### src/rtl/id_hazard_unit_if.sv
// ID-stage hazard unit bundle: decoded ID fields and compare flags in,
// stall/flush/forward controls and performance counters out.
interface id_hazard_if #(
   parameter int REG_AW = 5,
   parameter int CNT_W  = 16
);
   logic              id_valid;
   logic [REG_AW-1:0] id_rs;
   logic [REG_AW-1:0] id_rt;
   logic              id_uses_rs;
   logic              id_uses_rt;
   logic              id_branch;
   logic              id_bne;
   logic [REG_AW-1:0] id_dest;
   logic              id_regwrite;
   logic              id_memread;
   logic              rf_eq;
   logic              fwd_eq;
   logic              stall;
   logic              flush_ifid;
   logic              branch_taken;
   logic              fwd_rs_sel;
   logic              fwd_rt_sel;
   logic [CNT_W-1:0]  stall_cycles;
   logic [CNT_W-1:0]  branch_flushes;

   modport master (
      output id_valid, id_rs, id_rt, id_uses_rs, id_uses_rt,
      output id_branch, id_bne, id_dest, id_regwrite, id_memread,
      output rf_eq, fwd_eq,
      input  stall, flush_ifid, branch_taken, fwd_rs_sel, fwd_rt_sel,
      input  stall_cycles, branch_flushes
   );

   modport slave (
      input  id_valid, id_rs, id_rt, id_uses_rs, id_uses_rt,
      input  id_branch, id_bne, id_dest, id_regwrite, id_memread,
      input  rf_eq, fwd_eq,
      output stall, flush_ifid, branch_taken, fwd_rs_sel, fwd_rt_sel,
      output stall_cycles, branch_flushes
   );
endinterface

### src/rtl/id_hazard_unit.sv
// ID-stage hazard detection, branch-comparator forwarding select and
// beq/bne resolution, with saturating stall/flush counters.
module id_hazard_unit #(
   parameter int REG_AW = 5,
   parameter int CNT_W  = 16
) (
   input logic        clk,
   input logic        rst_n,
   id_hazard_if.slave hz
);

   typedef struct packed {
      logic              valid;
      logic [REG_AW-1:0] dest;
      logic              regwrite;
      logic              memread;
   } slot_t;

   // WB needs no shadow: the RF writes before it reads, so WB never hazards.
   slot_t ex_q;
   slot_t mem_q;

   logic [CNT_W-1:0] stall_cnt_q;
   logic [CNT_W-1:0] flush_cnt_q;

   logic [1:0] rs_hz;
   logic [1:0] rt_hz;
   logic       stall_raw;
   logic       rs_fwd;
   logic       rt_fwd;
   logic       eq_used;
   logic       taken;

   // {stall, fwd} for one source; EX outranks MEM as the newer producer.
   function automatic logic [1:0] src_hz(
      input logic              live,
      input logic [REG_AW-1:0] s,
      input slot_t             ex,
      input slot_t             mem,
      input logic              br
   );
      logic ex_hit;
      logic mem_hit;
      logic st;
      logic fw;
      ex_hit  = live & ex.valid & ex.regwrite & (ex.dest == s);
      mem_hit = live & mem.valid & mem.regwrite & (mem.dest == s);
      st = (ex_hit & (br | ex.memread))
         | (~ex_hit & mem_hit & br & mem.memread);
      fw = ~ex_hit & mem_hit & br & ~mem.memread;
      return {st, fw};
   endfunction

   always_comb begin
      rs_hz = src_hz(hz.id_valid & hz.id_uses_rs & (hz.id_rs != '0),
                     hz.id_rs, ex_q, mem_q, hz.id_branch);
      rt_hz = src_hz(hz.id_valid & hz.id_uses_rt & (hz.id_rt != '0),
                     hz.id_rt, ex_q, mem_q, hz.id_branch);
      stall_raw = rs_hz[1] | rt_hz[1];
      rs_fwd    = rst_n & ~stall_raw & rs_hz[0];
      rt_fwd    = rst_n & ~stall_raw & rt_hz[0];
      eq_used   = (rs_fwd | rt_fwd) ? hz.fwd_eq : hz.rf_eq;
      taken     = rst_n & hz.id_valid & hz.id_branch & ~stall_raw
                & (eq_used ^ hz.id_bne);
   end

   assign hz.stall          = rst_n & stall_raw;
   assign hz.fwd_rs_sel     = rs_fwd;
   assign hz.fwd_rt_sel     = rt_fwd;
   assign hz.branch_taken   = taken;
   assign hz.flush_ifid     = taken;
   assign hz.stall_cycles   = stall_cnt_q;
   assign hz.branch_flushes = flush_cnt_q;

   always_ff @(posedge clk or negedge rst_n) begin
      if (!rst_n) begin
         ex_q  <= '0;
         mem_q <= '0;
      end else begin
         mem_q          <= ex_q;
         ex_q.valid     <= hz.id_valid & ~stall_raw;
         ex_q.dest      <= hz.id_dest;
         ex_q.regwrite  <= hz.id_regwrite;
         ex_q.memread   <= hz.id_memread;
      end
   end

   always_ff @(posedge clk or negedge rst_n) begin
      if (!rst_n) begin
         stall_cnt_q <= '0;
         flush_cnt_q <= '0;
      end else begin
         if (stall_raw && stall_cnt_q != '1)
            stall_cnt_q <= stall_cnt_q + 1'b1;
         if (taken && flush_cnt_q != '1)
            flush_cnt_q <= flush_cnt_q + 1'b1;
      end
   end

endmodule

### src/flat_wrapper.sv
// flat-port wrapper written by rule: the top's interface ports become plain ports
module id_hazard_unit_flat 
#(
   parameter int REG_AW = 5,
   parameter int CNT_W  = 16
)
  (clk, rst_n, hz_id_valid, hz_id_rs, hz_id_rt, hz_id_uses_rs, hz_id_uses_rt, hz_id_branch, hz_id_bne, hz_id_dest, hz_id_regwrite, hz_id_memread, hz_rf_eq, hz_fwd_eq, hz_stall, hz_flush_ifid, hz_branch_taken, hz_fwd_rs_sel, hz_fwd_rt_sel, hz_stall_cycles, hz_branch_flushes);
  id_hazard_if #(.REG_AW(REG_AW), .CNT_W(CNT_W)) hz_i ();
  input logic clk;
  input logic rst_n;
  input wire logic [$bits(hz_i.id_valid)-1:0] hz_id_valid;
  input wire logic [$bits(hz_i.id_rs)-1:0] hz_id_rs;
  input wire logic [$bits(hz_i.id_rt)-1:0] hz_id_rt;
  input wire logic [$bits(hz_i.id_uses_rs)-1:0] hz_id_uses_rs;
  input wire logic [$bits(hz_i.id_uses_rt)-1:0] hz_id_uses_rt;
  input wire logic [$bits(hz_i.id_branch)-1:0] hz_id_branch;
  input wire logic [$bits(hz_i.id_bne)-1:0] hz_id_bne;
  input wire logic [$bits(hz_i.id_dest)-1:0] hz_id_dest;
  input wire logic [$bits(hz_i.id_regwrite)-1:0] hz_id_regwrite;
  input wire logic [$bits(hz_i.id_memread)-1:0] hz_id_memread;
  input wire logic [$bits(hz_i.rf_eq)-1:0] hz_rf_eq;
  input wire logic [$bits(hz_i.fwd_eq)-1:0] hz_fwd_eq;
  output wire logic [$bits(hz_i.stall)-1:0] hz_stall;
  output wire logic [$bits(hz_i.flush_ifid)-1:0] hz_flush_ifid;
  output wire logic [$bits(hz_i.branch_taken)-1:0] hz_branch_taken;
  output wire logic [$bits(hz_i.fwd_rs_sel)-1:0] hz_fwd_rs_sel;
  output wire logic [$bits(hz_i.fwd_rt_sel)-1:0] hz_fwd_rt_sel;
  output wire logic [$bits(hz_i.stall_cycles)-1:0] hz_stall_cycles;
  output wire logic [$bits(hz_i.branch_flushes)-1:0] hz_branch_flushes;
  assign hz_i.id_valid = hz_id_valid;
  assign hz_i.id_rs = hz_id_rs;
  assign hz_i.id_rt = hz_id_rt;
  assign hz_i.id_uses_rs = hz_id_uses_rs;
  assign hz_i.id_uses_rt = hz_id_uses_rt;
  assign hz_i.id_branch = hz_id_branch;
  assign hz_i.id_bne = hz_id_bne;
  assign hz_i.id_dest = hz_id_dest;
  assign hz_i.id_regwrite = hz_id_regwrite;
  assign hz_i.id_memread = hz_id_memread;
  assign hz_i.rf_eq = hz_rf_eq;
  assign hz_i.fwd_eq = hz_fwd_eq;
  assign hz_stall = hz_i.stall;
  assign hz_flush_ifid = hz_i.flush_ifid;
  assign hz_branch_taken = hz_i.branch_taken;
  assign hz_fwd_rs_sel = hz_i.fwd_rs_sel;
  assign hz_fwd_rt_sel = hz_i.fwd_rt_sel;
  assign hz_stall_cycles = hz_i.stall_cycles;
  assign hz_branch_flushes = hz_i.branch_flushes;
  id_hazard_unit #(.REG_AW(REG_AW), .CNT_W(CNT_W)) u_core (.clk(clk), .rst_n(rst_n), .hz(hz_i));
endmodule
### config.mk
export PLATFORM = ihp-sg13g2
export DESIGN_NAME = id_hazard_unit_flat
export DESIGN_NICKNAME = d
export VERILOG_FILES = /design/src/rtl/id_hazard_unit_if.sv /design/src/rtl/id_hazard_unit.sv /design/src/flat_wrapper.sv
export SDC_FILE = /design/constraint.sdc
export NUM_CORES = 1
export LEC_CHECK = 0
export ABC_AREA = 1
export ABC_CLOCK_PERIOD_IN_PS = 1930
export BUFFER_PORTS_ARGS = -buffer_cell sg13g2_buf_4
export CAP_MARGIN = 25
export CORE_ASPECT_RATIO = 2
export CORE_MARGIN = 24
export CORE_UTILIZATION = 56
export CTS_CLUSTER_DIAMETER = 100
export DETAILED_ROUTE_END_ITERATION = 6
export GPL_TIMING_DRIVEN = 0
export PLACE_DENSITY = 0.82
export SYNTH_ARGS = -nofsm -noshare
export SYNTH_HDL_FRONTEND = slang
export SYNTH_SLANG_ARGS = --single-unit
### constraint.sdc
create_clock -name clk -period 1.93 [get_ports clk]
set_clock_uncertainty 0.1 [all_clocks]
set_input_delay 0.0965 -clock clk [delete_from_list [all_inputs] [get_ports clk]]
set_output_delay 0.0965 -clock clk [all_outputs]
set_load 0.005 [all_outputs]
### ihp-sg13g2_excerpts/config.mk
# Some lines of ihp-sg13g2/config.mk
# A value set with ?= is a default, which the design's own settings replace.
export DONT_USE_CELLS += \
sg13g2_lgcp_1 \
sg13g2_sighold \
sg13g2_slgcp_1 \
sg13g2_dfrbp_2
export IO_PLACER_V ?= Metal2
export IO_PLACER_H ?= Metal3
export MIN_ROUTING_LAYER    ?= Metal2
export MAX_ROUTING_LAYER    ?= Metal5
### ihp-sg13g2_excerpts/tech.lef
# Some lines of ihp-sg13g2/lef/sg13g2_tech.lef
LAYER Metal2
  TYPE ROUTING ;
  DIRECTION VERTICAL ;
  PITCH 0.48 ;
  WIDTH 0.20 ;
END Metal2
LAYER Metal3
  TYPE ROUTING ;
  DIRECTION HORIZONTAL ;
  PITCH 0.42 ;
  WIDTH 0.20 ;
END Metal3
LAYER Metal4
  TYPE ROUTING ;
  DIRECTION VERTICAL ;
  PITCH 0.48 ;
  WIDTH 0.20 ;
END Metal4
LAYER Metal5
  TYPE ROUTING ;
  DIRECTION HORIZONTAL ;
  PITCH 0.42 ;
  WIDTH 0.20 ;
END Metal5
# Some lines of ihp-sg13g2/lef/sg13g2_stdcell.lef
SITE CoreSite
  CLASS CORE ;
  SIZE 0.48 BY 3.78 ;
END CoreSite
### ihp-sg13g2_excerpts/setRC.tcl
# Some lines of ihp-sg13g2/setRC.tcl
# Resistance in kohm and capacitance in pF, per um of wire. Final timing uses extracted values instead.
set_layer_rc -layer Metal2 -resistance 2.53519E-03 -capacitance 1.69121E-04
set_layer_rc -layer Metal3 -resistance 1.54329E-03 -capacitance 1.82832E-04
set_layer_rc -layer Metal4 -resistance 6.31424E-04 -capacitance 1.66454E-04
set_layer_rc -layer Metal5 -resistance 6.84051E-04 -capacitance 8.57431E-05
set_wire_rc -signal -resistance 2.07259E-03 -capacitance 1.73072E-04
set_wire_rc -clock -resistance 2.48603E-03 -capacitance 1.44812E-04
### ihp-sg13g2_excerpts/cells.lib
/* Excerpt of the cell library that the flow read, with its values unchanged. Cells: for some kinds
   of gate, the type with the most instances after synthesis of the first run. Some cells of the
   worst setup path after layout of the first run are included. Delay tables are given for some arcs
   of that path, cut to the rows and columns near its slews and loads. Of an arc's conditions, only
   those that set its delay on the path are kept. Further tables are examples, with their first few
   index points only. Other cells, attributes and tables are omitted. */
/* ihp-sg13g2/lib/sg13g2_stdcell_typ_1p20V_25C.lib */
library (sg13g2_stdcell_typ_1p20V_25C) {
  delay_model : table_lookup;
  capacitive_load_unit (1,pf);
  leakage_power_unit : "1pW";
  time_unit : "1ns";
  voltage_unit : "1V";
  nom_temperature : 25;
  nom_voltage : 1.2;
  operating_conditions (sg13g2_stdcell_typ_1p20V_25C) {
    process : 1;
    temperature : 25;
    voltage : 1.2;
  }
  lu_table_template (TIMING_DELAY_7x7ds1) {
    variable_1 : input_net_transition;
    variable_2 : total_output_net_capacitance;
  }
  power_lut_template (passive_POWER_7x1ds1) {
    variable_1 : input_transition_time;
  }
  cell (sg13g2_a21oi_2) {
    area : 14.5152;
    pin (Y) {
      direction : "output";
      function : "!((A1*A2)+B1)";
      timing () {
        related_pin : "B1";
        timing_sense : negative_unate;
        timing_type : combinational;
        when : "(A1 * !A2)";
        cell_rise (TIMING_DELAY_7x7ds1) {
          index_1 ("0.0966, 0.174");
          index_2 ("0.001, 0.0468, 0.078");
          values ( \
            "0.0660543, 0.212434, 0.303201", \
            "0.0811689, 0.246335, 0.338157" \
          );
        }
      }
    }
    pin (A1) {
      direction : "input";
      capacitance : 0.00581304;
    }
    pin (A2) {
      direction : "input";
      capacitance : 0.00608028;
    }
    pin (B1) {
      direction : "input";
      capacitance : 0.00564011;
    }
  }
  cell (sg13g2_and2_2) {
    area : 10.8864;
    pin (X) {
      direction : "output";
      function : "(A*B)";
      timing () {
        related_pin : "A";
        timing_sense : positive_unate;
        timing_type : combinational;
        cell_rise (TIMING_DELAY_7x7ds1) {
          index_1 ("0.0186, 0.0966");
          index_2 ("0.001, 0.0468, 0.078");
          values ( \
            "0.0820807, 0.159907, 0.203916", \
            "0.118442, 0.19711, 0.241118" \
          );
        }
      }
    }
    pin (A) {
      direction : "input";
      capacitance : 0.00253864;
    }
    pin (B) {
      direction : "input";
      capacitance : 0.00255322;
    }
  }
  cell (sg13g2_buf_8) {
    area : 23.5872;
    pin (X) {
      direction : "output";
      function : "A";
      timing () {
        related_pin : "A";
        timing_sense : positive_unate;
        timing_type : combinational;
        cell_rise (TIMING_DELAY_7x7ds1) {
          index_1 ("0.0186, 0.0966, 0.174");
          index_2 ("0.001, 0.1872");
          values ( \
            "0.0558704, 0.128711", \
            "0.0936785, 0.167695", \
            "0.118276, 0.194256" \
          );
        }
      }
    }
    pin (A) {
      direction : "input";
      capacitance : 0.00856578;
    }
  }
  cell (sg13g2_dfrbpq_1) {
    area : 48.9888;
    cell_leakage_power : 510.516;
    pin (Q) {
      direction : "output";
      function : "IQ";
    }
    pin (CLK) {
      direction : "input";
      capacitance : 0.00276968;
      internal_power () {
        rise_power (passive_POWER_7x1ds1) {
          index_1 ("0.0186, 0.0966");
          values ( \
            "0.0110468, 0.0106605" \
          );
        }
      }
    }
    pin (D) {
      direction : "input";
      capacitance : 0.00141962;
    }
    pin (RESET_B) {
      direction : "input";
      capacitance : 0.00508666;
    }
    ff (IQ,IQN) {
      clear : "RESET_B'";
      clocked_on : "CLK";
      next_state : "D";
    }
  }
  cell (sg13g2_dfrbpq_2) {
    area : 50.8032;
    pin (Q) {
      direction : "output";
      function : "IQ";
      timing () {
        related_pin : "CLK";
        timing_sense : non_unate;
        timing_type : rising_edge;
        cell_rise (TIMING_DELAY_7x7ds1) {
          index_1 ("0.0186, 0.0966");
          index_2 ("0.001, 0.0468");
          values ( \
            "0.167479, 0.239245", \
            "0.205028, 0.276785" \
          );
        }
      }
    }
    pin (CLK) {
      direction : "input";
      capacitance : 0.00277906;
    }
    pin (D) {
      direction : "input";
      capacitance : 0.00142328;
    }
    pin (RESET_B) {
      direction : "input";
      capacitance : 0.00513072;
    }
    ff (IQ,IQN) {
      clear : "RESET_B'";
      clocked_on : "CLK";
      next_state : "D";
    }
  }
  cell (sg13g2_nand2_1) {
    area : 7.2576;
    cell_leakage_power : 81.2456;
    pin (Y) {
      direction : "output";
      function : "!(A*B)";
      timing () {
        related_pin : "B";
        timing_sense : negative_unate;
        timing_type : combinational;
        cell_fall (TIMING_DELAY_7x7ds1) {
          index_1 ("0.0966, 0.174");
          index_2 ("0.001, 0.0234, 0.039");
          values ( \
            "0.0596944, 0.16506, 0.229528", \
            "0.0739712, 0.196359, 0.264002" \
          );
        }
      }
    }
    pin (A) {
      direction : "input";
      capacitance : 0.00288593;
    }
    pin (B) {
      direction : "input";
      capacitance : 0.00297812;
    }
  }
  cell (sg13g2_nor2_2) {
    area : 10.8864;
    pin (Y) {
      direction : "output";
      function : "!(A+B)";
      timing () {
        related_pin : "A";
        timing_sense : negative_unate;
        timing_type : combinational;
        cell_rise (TIMING_DELAY_7x7ds1) {
          index_1 ("0.0186, 0.0966, 0.174");
          index_2 ("0.001, 0.0234");
          values ( \
            "0.0393946, 0.106203", \
            "0.0627281, 0.136898", \
            "0.0745904, 0.16073" \
          );
        }
      }
    }
    pin (A) {
      direction : "input";
      capacitance : 0.00580332;
    }
    pin (B) {
      direction : "input";
      capacitance : 0.00560432;
    }
  }
  cell (sg13g2_xnor2_1) {
    area : 14.5152;
    cell_leakage_power : 194.767;
    pin (Y) {
      direction : "output";
      function : "!(A^B)";
      timing () {
        related_pin : "A";
        timing_sense : non_unate;
        timing_type : combinational;
        cell_rise (TIMING_DELAY_7x7ds1) {
          index_1 ("0.0186, 0.0966");
          index_2 ("0.001, 0.0234");
          values ( \
            "0.0543961, 0.186415", \
            "0.0819378, 0.218583" \
          );
        }
      }
    }
    pin (A) {
      direction : "input";
      capacitance : 0.00562179;
    }
    pin (B) {
      direction : "input";
      capacitance : 0.00508831;
    }
  }
}
; Yosys cells after proc, flatten, opt, wreduce, memory -nomap -nowiden
; Index checks and enable logic that the tools add are counted.
[word_totals]
rom_bits = 0
memories = 0
output_inout_bits = 37
word_cells = 68
latchBits = 0
mem_bits_rw = 0
regBits = 48
inputBits = 26
[op_classes]
div_mod_pow = 0
n_mux = 1
n_shift = 0
bitwise_logic = 45
order_cmp = 0
n_reduce_logical = 4
mul = 0
n_addsub = 2
eq_ne = 6
[op_table]
columns = cell, n
row1 = bitwise AND 1 bit, 35
row2 = "adder 16 x 1 -> 16 bit, second input constant", 2
row3 = "inequality test 16 bit, second input constant", 2
row4 = equality test 5 bit, 4
row5 = nonzero test 5 bit, 2
row6 = OR 1 bit, 5
row7 = inverter 1 bit, 4
row8 = logical AND 1 bit, 2
row9 = 2-to-1 mux 1 bit, 1
row10 = XOR 1 bit, 1

; Depth between registers and ports, before layout
; Gate-level depths: netlist of the first run.
[depth]
depth_word = 19
mapped_depth = 21
ltp_nobuf = 19

; Worst setup path after synthesis of the first run
; Ideal clock, no wire load.
[synth_timing]
path_type = flip-flop to flip-flop
startpoint = reg u_core.flush_cnt_q[0] (netlist: u_core.hz.branch_flushes[0])
endpoint = reg u_core.flush_cnt_q[11] (netlist: u_core.hz.branch_flushes[11])
setup_time_ns = 0.120
path_stages_with_launch = 21
path_buffers = 2
setup_slack_ns = 0.147
synth_period_minus_slack_ns = 1.783
t_arrival_ns = 1.563
t_required_ns = 1.710
cell_sequence = dfrbpq_1 -> nand2_2 -> nor2b_2 -> nand2_2 -> nor2b_2 -> nand2_2 -> nor2b_2 -> nand2_2 -> nor2b_2 -> nand2_2 -> nor2b_2 -> nand2_2 -> nor2b_2 -> nand2_2 -> nor2b_2 -> nand2_2 -> nand3_1 -> buf_4 -> buf_8 -> nand2_2 -> nand2_1
[synth_via]
elab_chain_cells = 2
word_cells_on_any_way = 3
classes_between = add/sub: 1 / eq/ne: 1 / reduce/logical: 1
[synth_rtl]
columns = item, line_no
row1 = from (decl), id_hazard_unit.sv:24  ; logic [CNT_W-1:0] flush_cnt_q;
row2 = from (signal assigned), id_hazard_unit.sv:96  ; flush_cnt_q <= flush_cnt_q + 1'b1;
row3 = branches (longest 2 deep; another with adder 16 x 1 -> 16 bit), --
; Parallel ways; which one is timed is not known.
; A chain may end at the register's enable or synchronous reset.

; Final worst setup path of the first run
[layout_timing]
startpoint = reg u_core.ex_q[5] (netlist bit)
endpoint = out hz_flush_ifid
[layout_via]
elab_chain_cells = 15
word_cells_on_any_way = 28
classes_between = eq/ne: 2 / mux: 1 / bitwise: 25
[layout_rtl]
columns = item, line_no
row1 = from (decl), id_hazard_unit.sv:20  ; slot_t ex_q;
row2 = equality test 5 bit, id_hazard_unit.sv:46  ; ex_hit = live & ex.valid & ex.regwrite & (ex.dest == s);
row3 = bitwise AND 1 bit, id_hazard_unit.sv:46
row4 = inverter 1 bit, "id_hazard_unit.sv:49, id_hazard_unit.sv:50"
row5 = bitwise AND 1 bit (2 in a row), "id_hazard_unit.sv:49, id_hazard_unit.sv:50"
row6 = bitwise AND 1 bit, id_hazard_unit.sv:49  ; | (~ex_hit & mem_hit & br & mem.memread);
row7 = OR 1 bit, id_hazard_unit.sv:49
row8 = OR 1 bit, id_hazard_unit.sv:59  ; stall_raw = rs_hz[1] | rt_hz[1];
row9 = inverter 1 bit, "id_hazard_unit.sv:60, id_hazard_unit.sv:61, id_hazard_unit.sv:63"
row10 = bitwise AND 1 bit, "id_hazard_unit.sv:60, id_hazard_unit.sv:61"
row11 = "bitwise AND 1 bit, on equally long branches", "id_hazard_unit.sv:60, id_hazard_unit.sv:61"
row12 = OR 1 bit, id_hazard_unit.sv:62  ; eq_used = (rs_fwd | rt_fwd) ? hz.fwd_eq : hz.rf_eq;
row13 = 2-to-1 mux 1 bit, id_hazard_unit.sv:62
row14 = XOR 1 bit, id_hazard_unit.sv:64  ; & (eq_used ^ hz.id_bne);
row15 = bitwise AND 1 bit (*), id_hazard_unit.sv:64
row16 = to (decl), flat_wrapper.sv:24  ; output wire logic [$bits(hz_i.flush_ifid)-1:0] hz_flush_ifid;
; Every way passes the cells marked *; elsewhere a longest branch is shown, timed or not.

; The excerpt's cells in the synthesized netlist of the first run
[synth_cell_usage]
columns = cell_type, n, area_um2
row1 = nand2_1, 57, 413.7
row2 = dfrbpq_1, 48, 2351.5
row3 = xnor2_1, 34, 493.5
row4 = nor2_2, 3, 32.7
row5 = buf_8, 1, 23.6
row6 = types not in the excerpt (20), 177, 1696.3
row7 = total, 320, 5011.2

; Cell delays on the worst setup path of the routed design of the first run
; With extracted wires. A load is pins plus wire; the timer also models wire resistance, so a delay can differ from the table's value at that load.
[layout_path_start]
path_type = flip-flop to output port
launch_clock_arrival_ns = 0.2197
[layout_path_arcs]
columns = cell_type, pins, edges, wire_delay_in_ns, input_slew_ns, load_pF, cell_delay_ns
row1 = dfrbpq_2, CLK->Q, rise->rise, 0.0000, 0.0457, 0.0306, 0.2268
row2 = xnor2_1, A->Y, rise->rise, 0.0002, 0.0730, 0.0115, 0.1371
row3 = nand2_1, B->Y, rise->fall, 0.0001, 0.1226, 0.0082, 0.1002
row4 = nor2_2, A->Y, fall->rise, 0.0001, 0.0713, 0.0055, 0.0696
row5 = nand3_1, A->Y, rise->fall, 0.0001, 0.0482, 0.0133, 0.1307
row6 = nand2_1, B->Y, fall->rise, 0.0003, 0.1397, 0.0068, 0.0837
row7 = nand2_2, A->Y, rise->fall, 0.0001, 0.0610, 0.0096, 0.0601
row8 = nand2_2, A->Y, fall->rise, 0.0001, 0.0463, 0.0155, 0.0505
row9 = nand3_1, A->Y, rise->fall, 0.0002, 0.0589, 0.0153, 0.1478
row10 = a21oi_2, B1->Y, fall->rise, 0.0002, 0.1532, 0.0078, 0.1007
row11 = nand2_2, A->Y, rise->fall, 0.0001, 0.0775, 0.0096, 0.0655
row12 = nand2_2, A->Y, fall->rise, 0.0000, 0.0491, 0.0063, 0.0364
row13 = nand2_2, A->Y, rise->fall, 0.0001, 0.0350, 0.0074, 0.0467
row14 = nand2_2, B->Y, fall->rise, 0.0000, 0.0360, 0.0208, 0.0602
row15 = and2_2, A->X, rise->rise, 0.0002, 0.0607, 0.0182, 0.1309
row16 = buf_8, A->X, rise->rise, 0.0002, 0.0541, 0.0105, 0.0768
row17 = buf_8, A->X, rise->rise, 0.0002, 0.0205, 0.0080, 0.0596
[layout_path_end]
t_arrival_ns = 1.8053
t_required_ns = 1.7335
setup_slack_ns = -0.0718

==> metrics, run 1 <==
MaxCap Viol Count=0; min Tclk post-route=approximately 2.0 ns; worst vdd ir=6.66 mV; post-synthesis cell count=320; Hold Vio Cnt, Final=0; well-tap cell count=0; final worst path period share=104%; Die ar.=0.0209 mm^2; simple-gate share of the synthesized area=31.1%; Ports=between 60 and 70; post-route cell area=0.00689 mm^2; XOR/XNOR Fraction of Synth Area=13.6%; core box area=0.00857 mm^2; DIE WIDTH=115 um; clock-pin slew on the worst setup and hold paths=about 0.050 ns; drt first-iter violations=253; Die Y=182 um; Sinks on Clock Net=between 40 and 50; CTS tree=built; Row Count=34; worst reg2reg path depth=21; Via density=5.97; Total Negative Setup Slacks=-0.370 ns; Post-Route WL=11800 um; Yosys cell types=25; failing checks=negative setup slack; first-pass GRT wire length=17200 um; dpl hpwl=about 8500 um; synthesized area=0.00501 mm^2; CP endpoint kind=output port; syn nets=346; antenna cell count=0; routed length per instance=26.1 um; main flop type after synthesis=dfrbpq_1; switching power=386 uW; Synth Warn #=1; Slew Limit Fails=0; Tot Pwr=2110 uW; post-synthesis sequential area ratio=46.9%; area fraction in compound gates after synthesis=roughly 4.4%; routability congestion estimate=0.520; Synth Register Bits=48; fraction of layout cells with a size suffix above 1=34.6%; placed cell areas=around 0.006 mm^2; TritonCTS buffer count=9; crit-path max FO=5; total gr overflow=0; CP Class=flip-flop to output port; Root Driver=buf_4; vias in the first global route=2547; Detail Route Antenna Nets=0; Final setup viols=17; Buffers on Ports=62; Power Internal=1720 uW; largest family of logic cells by synthesized area=simple AND/OR/NAND/NOR gates; first-pass detailed-route iteration total=4; H-tree depth=3; worst path arrival time=around 1.8 ns; proportion of synthesized area in mux cells=0%; Avg Cell Area, Syn=15.7 um^2; fill count=about 360; Clk Latency, worst-skew pair=0.23 ns; DRC viols=0; max-fanout violation count=0; Crit path required time=between 1.5 and 2 ns; Clock Path Buffers=2; total track usage=~7.6%; Area Growth Syn to Fin=37.5%; RSZ-0062 raised after global routing=true; switching share of power=between 15 and 20%; Static Leakage=0.160 uW; Slew headroom=90.5%; total number of vias=2709; PnR worst setup slack=-0.0718 ns; status=finished with violations; Hold Path Class=flip-flop to flip-flop; Pwr per Cell Area=about 310 mW/mm^2; WHS=0.111 ns; initial antenna violation count=0; maximum clock rate=approximately 0.5 GHz; transition time of the tightest slew-check pin=0.238 ns; power share of the clock group=a little under a fifth; Initial Utilization=58.4%; Reg power frac=67.2%; largest net degree at the start of global routing=9; Combinational Power Share=14.2%; hold path depth=0; CP Launch Type=flip-flop; fin nets=roughly 480
==> layout by cell type (no fill, tap or decap), drive strengths merged <==
cell / instances
o21ai: 4
nand2b: 4
nor3: 7
buf: 134
nand2: 77
and3: 1
dlygate4sd3: 8
dfrbpq: 48
a221oi: 2
xnor2: 34
inv: 21
nand4: 20
nand3: 15
nor4: 1
xor2: 13
a21oi: 7
and2: 5
a22oi: 5
nor2b: 22
a21o: 3
nor2: 23
==> cells in the mapped netlist (4+ instances only) <==
master | n | share of area, %
a21oi_1 | 7 | 1.3
a22oi_1 | 5 | 1.1
and2_1 | 5 | 0.91
buf_1 | 6 | 0.87
dfrbpq_1 | 48 | 47
inv_1 | 21 | 2.3
nand2_1 | 57 | 8.3
nand2_2 | 20 | 4.3
nand2b_1 | 4 | 0.72
nand3_1 | 15 | 2.7
nand4_1 | 20 | 4.3
nor2_1 | 20 | 2.9
nor2b_1 | 14 | 2.5
nor2b_2 | 8 | 2.0
nor3_1 | 7 | 1.3
o21ai_1 | 4 | 0.72
xnor2_1 | 34 | 9.8
xor2_1 | 13 | 3.8
==> critical path: stages, from the launching register on <==
cell and delay, ns:
dfrbpq_2 0.23, xnor2_1 0.14, nand2_1 0.10, nor2_2 0.07
nand3_1 0.13, nand2_1 0.08, nand2_2 0.06, nand2_2 0.05
nand3_1 0.15, a21oi_2 0.10, nand2_2 0.07, nand2_2 0.04
nand2_2 0.05, nand2_2 0.06, and2_2 0.13, buf_8 0.08
buf_8 0.06
==> logic make-up (layout without fill, tap and decap cells) <==
family / after synthesis / count (layout)
and+or+nand+nor: 175 / 175
DFF: 48 / 48
xor gates and xnor gates: 47 / 47
buffers and inverters: 29 / 163
AOI/OAI and AO/OA: 21 / 21
==> what timing repair did <==
action                                  4_1_cts  5_1_grt
setup buffers                                29       22
endpoints found under the setup margin       25       34
endpoints found under the hold margin         8        0
hold buffers                                  8        0
resized for setup                            20       46
pin swaps                                     6       20
==> power by group through the flow <==
stage	clock, uW	combinational, uW	sequential, uW
2_1_floorplan	0	105	1420
3_3_place_gp	0	210	1430
3_5_place_dp	0	221	1430
4_1_cts	390	266	1410
5_1_grt	434	323	1420
6_report	392	300	1420
==> state kept, by name, indices dropped and copies added, names as in the netlist <==
signal                    cells
u_core.mem_q                  8
u_core.hz.stall_cycles       16
u_core.hz.branch_flushes     16
u_core.ex_q                   8
==> path summary, 6_finish.rpt <==
| kind | to | from | slack, ns |
|---|---|---|---|
| max reg2reg | u_core.hz.branch_flushes[2]$_DFFE_PN0P_ | u_core.hz.branch_flushes[0]$_DFFE_PN0P_ | -0.07 |
| max | hz_flush_ifid | u_core.ex_q[5]$_DFF_PN0_ | -0.07 |
| max in group asynchronous | u_core.ex_q[2]$_DFF_PN0_ | rst_n | 1.02 |
| min in group asynchronous | u_core.hz.branch_flushes[7]$_DFFE_PN0P_ | rst_n | 0.13 |
| min | u_core.mem_q[1]$_DFF_PN0_ | u_core.ex_q[1]$_DFF_PN0_ | 0.11 |
| min reg2reg | u_core.mem_q[1]$_DFF_PN0_ | u_core.ex_q[1]$_DFF_PN0_ | 0.11 |
==> metrics by stage <==
stage                     worst slack [ns]  std cells  utilization, %
final                              -0.0718        454            80.4
after global routing                -0.212        454            80.4
after global placement              -0.179        382            68.9
after detailed placement            -0.447        394            70.0
after CTS                          -0.0298        439            76.2
after floorplan                      0.147        320               -
==> area by class of cell <==
class	instances	area, um^2	share of cell area [%]
Clock buffer	9	131	1.90
Buffer	7	109	1.58
Sequential cell	48	2370	34.4
Timing Repair Buffer	126	1580	22.9
Multi-Input combinational cell	243	2590	37.6
Inverter	21	116	1.68
==> metal layers <==
metal   track usage [%]  vias up  wire length [um]
Metal1                -     1359                 -
Metal2             22.2     1215              6890
Metal3             8.92      135              3870
Metal4            0.530        0              1090
Metal5                0        -                 0
Power figures use the tool's default switching activity.
==> run 2: changes to the inputs <==
--- a/config.mk
+++ b/config.mk
@@ -15,7 +15,8 @@
 export CTS_CLUSTER_DIAMETER = 100
 export DETAILED_ROUTE_END_ITERATION = 6
 export GPL_TIMING_DRIVEN = 0
-export PLACE_DENSITY = 0.82
+export PLACE_DENSITY = 0.85
+export SKIP_CTS_REPAIR_TIMING = 1
 export SYNTH_ARGS = -nofsm -noshare
 export SYNTH_HDL_FRONTEND = slang
 export SYNTH_SLANG_ARGS = --single-unit
==> metrics, run 2 (same netlist as run 1, synthesis figures left out) <==
TritonCTS buffer count=9 (unchanged); Hold Vio Cnt, Final=0 (unchanged); worst vdd ir=7.32 mV (+9.8%); routed length per instance=27.0 um (+3.4%); Clock Path Buffers=2 (unchanged); CTS tree=built; total track usage=7.23% (-0.34 points); PnR worst setup slack=-0.161 ns (-0.0890 ns); initial antenna violation count=0 (unchanged); Static Leakage=0.166 uW (+4.1%); placed cell areas=0.00600 mm^2 (unchanged); min Tclk post-route=2.09 ns (+0.0890 ns); worst path arrival time=2.11 ns (+0.30 ns); drt first-iter violations=242 (-4.3%); crit path max-delay cell type=dfrbpq_2; Initial Utilization=58.4% (unchanged); H-tree depth=3 (unchanged); r2r endpoint=u_core.hz.branch_flushes[8]$_DFFE_PN0P_; CP Class=flip-flop to flip-flop; Ports=63 (unchanged); Post-Route WL=12400 um (+5.0%); fraction of layout cells with a size suffix above 1=34.1% (-0.53 points); core box area=0.00857 mm^2 (unchanged); transition time of the tightest slew-check pin=0.264 ns (+0.0261 ns); Slew headroom=89.5% (-1.0 points); Crit path required time=1.95 ns (+0.22 ns); commonest cells after routing, fill and taps aside=buf_4 (71), buf_1 (57), nand2_2 (40); largest net degree at the start of global routing=9 (unchanged); Hold Path Class=input port to async pin; Die Y=182 um (unchanged); vias in the first global route=2360 (-7.3%); first-pass detailed-route iteration total=4 (unchanged); CP Launch Type=flip-flop; Total Negative Setup Slacks=-1.88 ns (-1.51 ns); routability congestion estimate=0.492 (-5.4%); Via density=6.14 (+2.9%); dpl hpwl=8580 um (+1.5%); CP peak stage delay=0.23 ns (about the same); CP endpoint kind=flip-flop; RSZ-0062 raised after global routing=true; commonest non-fill, non-tap cell in the layout=buf_4; Area Growth Syn to Fin=37.7% (about the same); worst reg2reg path depth=20 (-4.8%); busiest grt layer=Metal2; Clk Latency, worst-skew pair=0.23 ns (about the same); Buffers on Ports=62 (unchanged); Detail Route Antenna Nets=0 (unchanged); well-tap cell count=0 (unchanged); final worst path period share=108% (+4.6 points); post-route cell area=0.00690 mm^2 (about the same); Sinks on Clock Net=48 (unchanged); crit-path max FO=5 (unchanged); antenna cell count=0 (unchanged); Slew Limit Fails=0 (unchanged); Top cell by count, worst path=nand2_2; max-fanout violation count=0 (unchanged); Metal2 usage=21.3% (-0.91 points); total number of vias=2830 (+4.5%); WHS=0.106 ns (-0.00506 ns); CP Cell Sequence=xnor2_1 -> nand2_1 -> nor2_1 -> nand3_1 -> buf_1 -> a21o_1 -> nand2_2 -> nor2b_2 -> o21ai_1 -> nand2_2 -> nand2_2 -> nand2_2 -> nand2_2 -> buf_1 -> nand3_1 -> buf_4 -> buf_8 -> buf_1 -> nand2_2 -> nand2_1; DRC viols=0 (unchanged); first-pass GRT wire length=16300 um (-5.2%); fin nets=489 (+1.5%); maximum clock rate=0.478 GHz (-4.3%); Row Count=34 (unchanged); total gr overflow=0 (unchanged); Die ar.=0.0209 mm^2 (unchanged); failing checks=negative setup slack; r2r setup slk=-0.16 ns (-0.09 ns); clock-pin slew on the worst setup and hold paths=0.05 ns (about the same); Pwr per Cell Area=307 mW/mm^2 (+0.34%); Metal4 Usage GRT=0.155% (-0.38 points); Root Driver=buf_4; MaxCap Viol Count=0 (unchanged); status=finished with violations; Final setup viols=17 (unchanged); Metal3 GRT Util=8.72% (-0.20 points); r2r startpoint=u_core.ex_q[5]$_DFF_PN0_; DIE WIDTH=115 um (unchanged)
==> run 2: per-stage QoR <==
stage | total power, uW | utilization [%] | setup slack [ns] | std cells
final | 2120 | 80.4 | -0.161 | 461
after floorplan | 1530 | - | 0.147 | 320
after global routing | 2180 | 80.4 | -0.312 | 461
after CTS | 2030 | 71.5 | -0.444 | 403
after detailed placement | 1650 | 70.0 | -0.426 | 394
after global placement | 1640 | 68.9 | -0.155 | 382
==> run 2: worst max-delay path by stage <==
stage                                               endpoint  slack (ns)                               startpoint
finish               u_core.hz.branch_flushes[8]$_DFFE_PN0P_       -0.16                 u_core.ex_q[5]$_DFF_PN0_
global route         u_core.hz.branch_flushes[8]$_DFFE_PN0P_       -0.31                 u_core.ex_q[3]$_DFF_PN0_
CTS                 u_core.hz.branch_flushes[14]$_DFFE_PN0P_       -0.44                u_core.mem_q[7]$_DFF_PN0_
detailed placement  u_core.hz.branch_flushes[14]$_DFFE_PN0P_       -0.43                             hz_id_branch
global placement    u_core.hz.branch_flushes[11]$_DFFE_PN0P_       -0.15                             hz_id_branch
floorplan           u_core.hz.branch_flushes[11]$_DFFE_PN0P_        0.15  u_core.hz.branch_flushes[0]$_DFFE_PN0P_
==> run 2: report_power, final <==
part | internal (uW) | switching (uW)
combinational | 164 | 133
clock | 172 | 228
sequential | 1380 | 34.0
total | 1720 | 395
==> run 2: critical path: cells and delay by family (launching register included) <==
kind | cells | cell delay [ns]
and+or+nand+nor | 12 | 0.85
buffers and inverters | 5 | 0.47
DFF | 1 | 0.23
AOI/OAI and AO/OA | 2 | 0.21
xor gates and xnor gates | 1 | 0.12
==> run 2: cell type report <==
| type | count | area [um^2] |
|---|---|---|
| flip-flops and latches | 48 | 2370 |
| fillers | 322 | 1680 |
| inverters | 21 | 116 |
| multi-input cells | 243 | 2580 |
| plain buffers | 7 | 94.3 |
| clock buffers | 9 | 131 |
| repair buffers | 133 | 1610 |
==> run 2: layer usage <==
metal	vias up	share of wire [%]	wire length, um
Metal4	2	7.4	918
Metal3	152	33	4160
Metal1	1369	-	-
Metal5	-	0	0
Metal2	1307	59	7370
==> run 3: changes to the inputs <==
--- a/config.mk
+++ b/config.mk
@@ -10,7 +10,6 @@
 export BUFFER_PORTS_ARGS = -buffer_cell sg13g2_buf_4
 export CAP_MARGIN = 25
 export CORE_ASPECT_RATIO = 2
-export CORE_MARGIN = 24
 export CORE_UTILIZATION = 56
 export CTS_CLUSTER_DIAMETER = 100
 export DETAILED_ROUTE_END_ITERATION = 6
==> metrics, run 3 (same netlist as run 1, synthesis figures left out) <==
CP Class=flip-flop to output port; fraction of layout cells with a size suffix above 1=33.0% (-1.1 points); CTS tree=built; Slew Limit Fails=0 (unchanged); Top cell by count, worst path=nand2_2; Row Count=35 (+2.9%); RSZ-0062 raised after global routing=true; Static Leakage=0.177 uW (+6.8%); well-tap cell count=0 (unchanged); Util after Layout=77.6% (-2.9 points); crit path max-delay cell type=dfrbpq_2; Detail Route Antenna Nets=0 (unchanged); transition time of the tightest slew-check pin=0.244 ns (-0.0206 ns); CP Launch Type=flip-flop; non-filler cells, final=452 (-2.0%); Buf+Inv Stages, Crit Path=2 (-3); Hold Vio Cnt, Final=0 (unchanged); CP endpoint kind=output port; H-tree depth=3 (unchanged); fin nets=480 (-1.8%); Pwr per Cell Area=306 mW/mm^2 (-0.11%); dpl hpwl=8200 um (-4.5%); Combinational Power Share=13.2% (-0.8 points); WHS=0.0930 ns (-0.0129 ns); routability congestion estimate=0.492 (about the same); TritonCTS buffer count=9 (unchanged); initial antenna violation count=0 (unchanged); total track usage=8.62% (+1.4 points); commonest non-fill, non-tap cell in the layout=buf_4; Slew headroom=90.3% (+0.82 points); total gr overflow=0 (unchanged); Die ar.=0.0172 mm^2 (-18%); CP Cell Sequence=xnor2_1 -> nand2_1 -> nor2_1 -> nand3_1 -> nand2_1 -> nand2_1 -> nand2_2 -> nand3_1 -> a21oi_2 -> nand2_2 -> nand2_2 -> nand2_2 -> nand2_2 -> and2_2 -> buf_2 -> buf_8; clock-pin slew on the worst setup and hold paths=0.05 ns (about the same); Sinks on Clock Net=48 (unchanged); DRC viols=0 (unchanged); switching power=370 uW (-6.5%); worst path arrival time=1.84 ns (-0.27 ns); failing checks=negative setup slack; DIE WIDTH=102 um (-11%); Post-Route WL=11200 um (-10%); power share of the clock group=18.4% (-0.5 points); Via density=5.93 (-3.5%); crit-path max FO=6 (+1); Die Y=169 um (-7.2%); routed length per instance=24.8 um (-8.2%); Final setup viols=15 (-2); min Tclk post-route=2.04 ns (-0.0547 ns); Buffers on Ports=62 (unchanged); CP peak stage delay=0.23 ns (about the same); Hold Path Class=input port to async pin; MaxCap Viol Count=0 (unchanged); Ports=63 (unchanged); antenna cell count=0 (unchanged); PnR worst setup slack=-0.106 ns (+0.0547 ns); first-pass GRT wire length=16000 um (-2.0%); largest net degree at the start of global routing=9 (unchanged); Power Internal=1710 uW (-0.39%); total number of vias=2679 (-5.3%); fill count=363 (+13%); final worst path period share=105% (-2.8 points); post-placement worst setup slack=-0.460 ns (-0.0337 ns); maximum clock rate=0.491 GHz (+2.7%); commonest cells after routing, fill and taps aside=buf_4 (72), buf_1 (48), nand2_1 (40); status=finished with violations; DP Cell Count=395 (+0.25%); Crit path required time=1.73 ns (-0.22 ns); Clk Latency, worst-skew pair=0.23 ns (about the same); drt first-iter violations=251 (+3.7%); max-fanout violation count=0 (unchanged); worst vdd ir=3.13 mV (-57%); switching share of power=17.7% (-0.94 points); Root Driver=buf_4; Initial Utilization=57.2% (-1.3 points); core box area=0.00876 mm^2 (+2.2%); CP top delay family=simple AND/OR/NAND/NOR gates; Area Growth Syn to Fin=35.7%; Reg power frac=68.4% (+1.3 points); Clock Path Buffers=2 (unchanged); vias in the first global route=2375 (+0.64%); first-pass detailed-route iteration total=4 (unchanged)
run 3: cell types whose count changed in the layout (fill, tap and decap cells not counted), sizes merged:
cell / delta
buf: -9
run 3: per-stage QoR:
step           area (um^2)  TNS (ns)  power (uW)
2_1_floorplan         5010         0        1530
3_3_place_gp          5910     -2.47        1640
3_5_place_dp          6010     -5.01        1650
4_1_cts               6140     -5.82        2030
5_1_grt               6800     -4.20        2150
6_report              6800    -0.820        2080
run 3: power by group through the flow:
stage | logic, uW | registers [uW] | clock network [uW]
floorplan | 105 | 1420 | 0
global placement | 208 | 1430 | 0
detailed placement | 221 | 1430 | 0
CTS | 223 | 1410 | 391
global route | 298 | 1430 | 428
finish | 275 | 1420 | 384
run 3: final timing paths:
| kind | from | endpoint | slack (ns) | cells after the start |
|---|---|---|---|---|
| max | u_core.ex_q[3]$_DFF_PN0_ | hz_flush_ifid | -0.11 | 16 |
| min | rst_n | u_core.mem_q[2]$_DFF_PN0_ | 0.09 | 2 |
| max reg2reg | u_core.ex_q[3]$_DFF_PN0_ | u_core.hz.branch_flushes[7]$_DFFE_PN0P_ | -0.07 | 19 |
| min reg2reg | u_core.ex_q[7]$_DFF_PN0_ | u_core.mem_q[7]$_DFF_PN0_ | 0.11 | 0 |
| max in group asynchronous | rst_n | u_core.ex_q[4]$_DFF_PN0_ | 1.32 | 3 |
| min in group clk | u_core.ex_q[7]$_DFF_PN0_ | u_core.mem_q[7]$_DFF_PN0_ | 0.11 | 0 |
run 3: per-layer routing:
metal	share of wire [%]	global-route usage [%]	vias up	wire length, um
Metal4	9.6	1.15	4	1080
Metal3	31	8.88	125	3510
Metal1	-	-	1356	-
Metal5	0.045	0	-	5
Metal2	59	27.4	1194	6610
run 3: cell type report:
| class | instances | area (um^2) | share of cell area, % |
|---|---|---|---|
| inverters | 21 | 116 | 1.71 |
| multi-input cells | 243 | 2560 | 37.6 |
| clock buffers | 9 | 131 | 1.92 |
| flip-flops and latches | 48 | 2370 | 34.8 |
| repair buffers | 124 | 1530 | 22.5 |
| plain buffers | 7 | 92.5 | 1.36 |
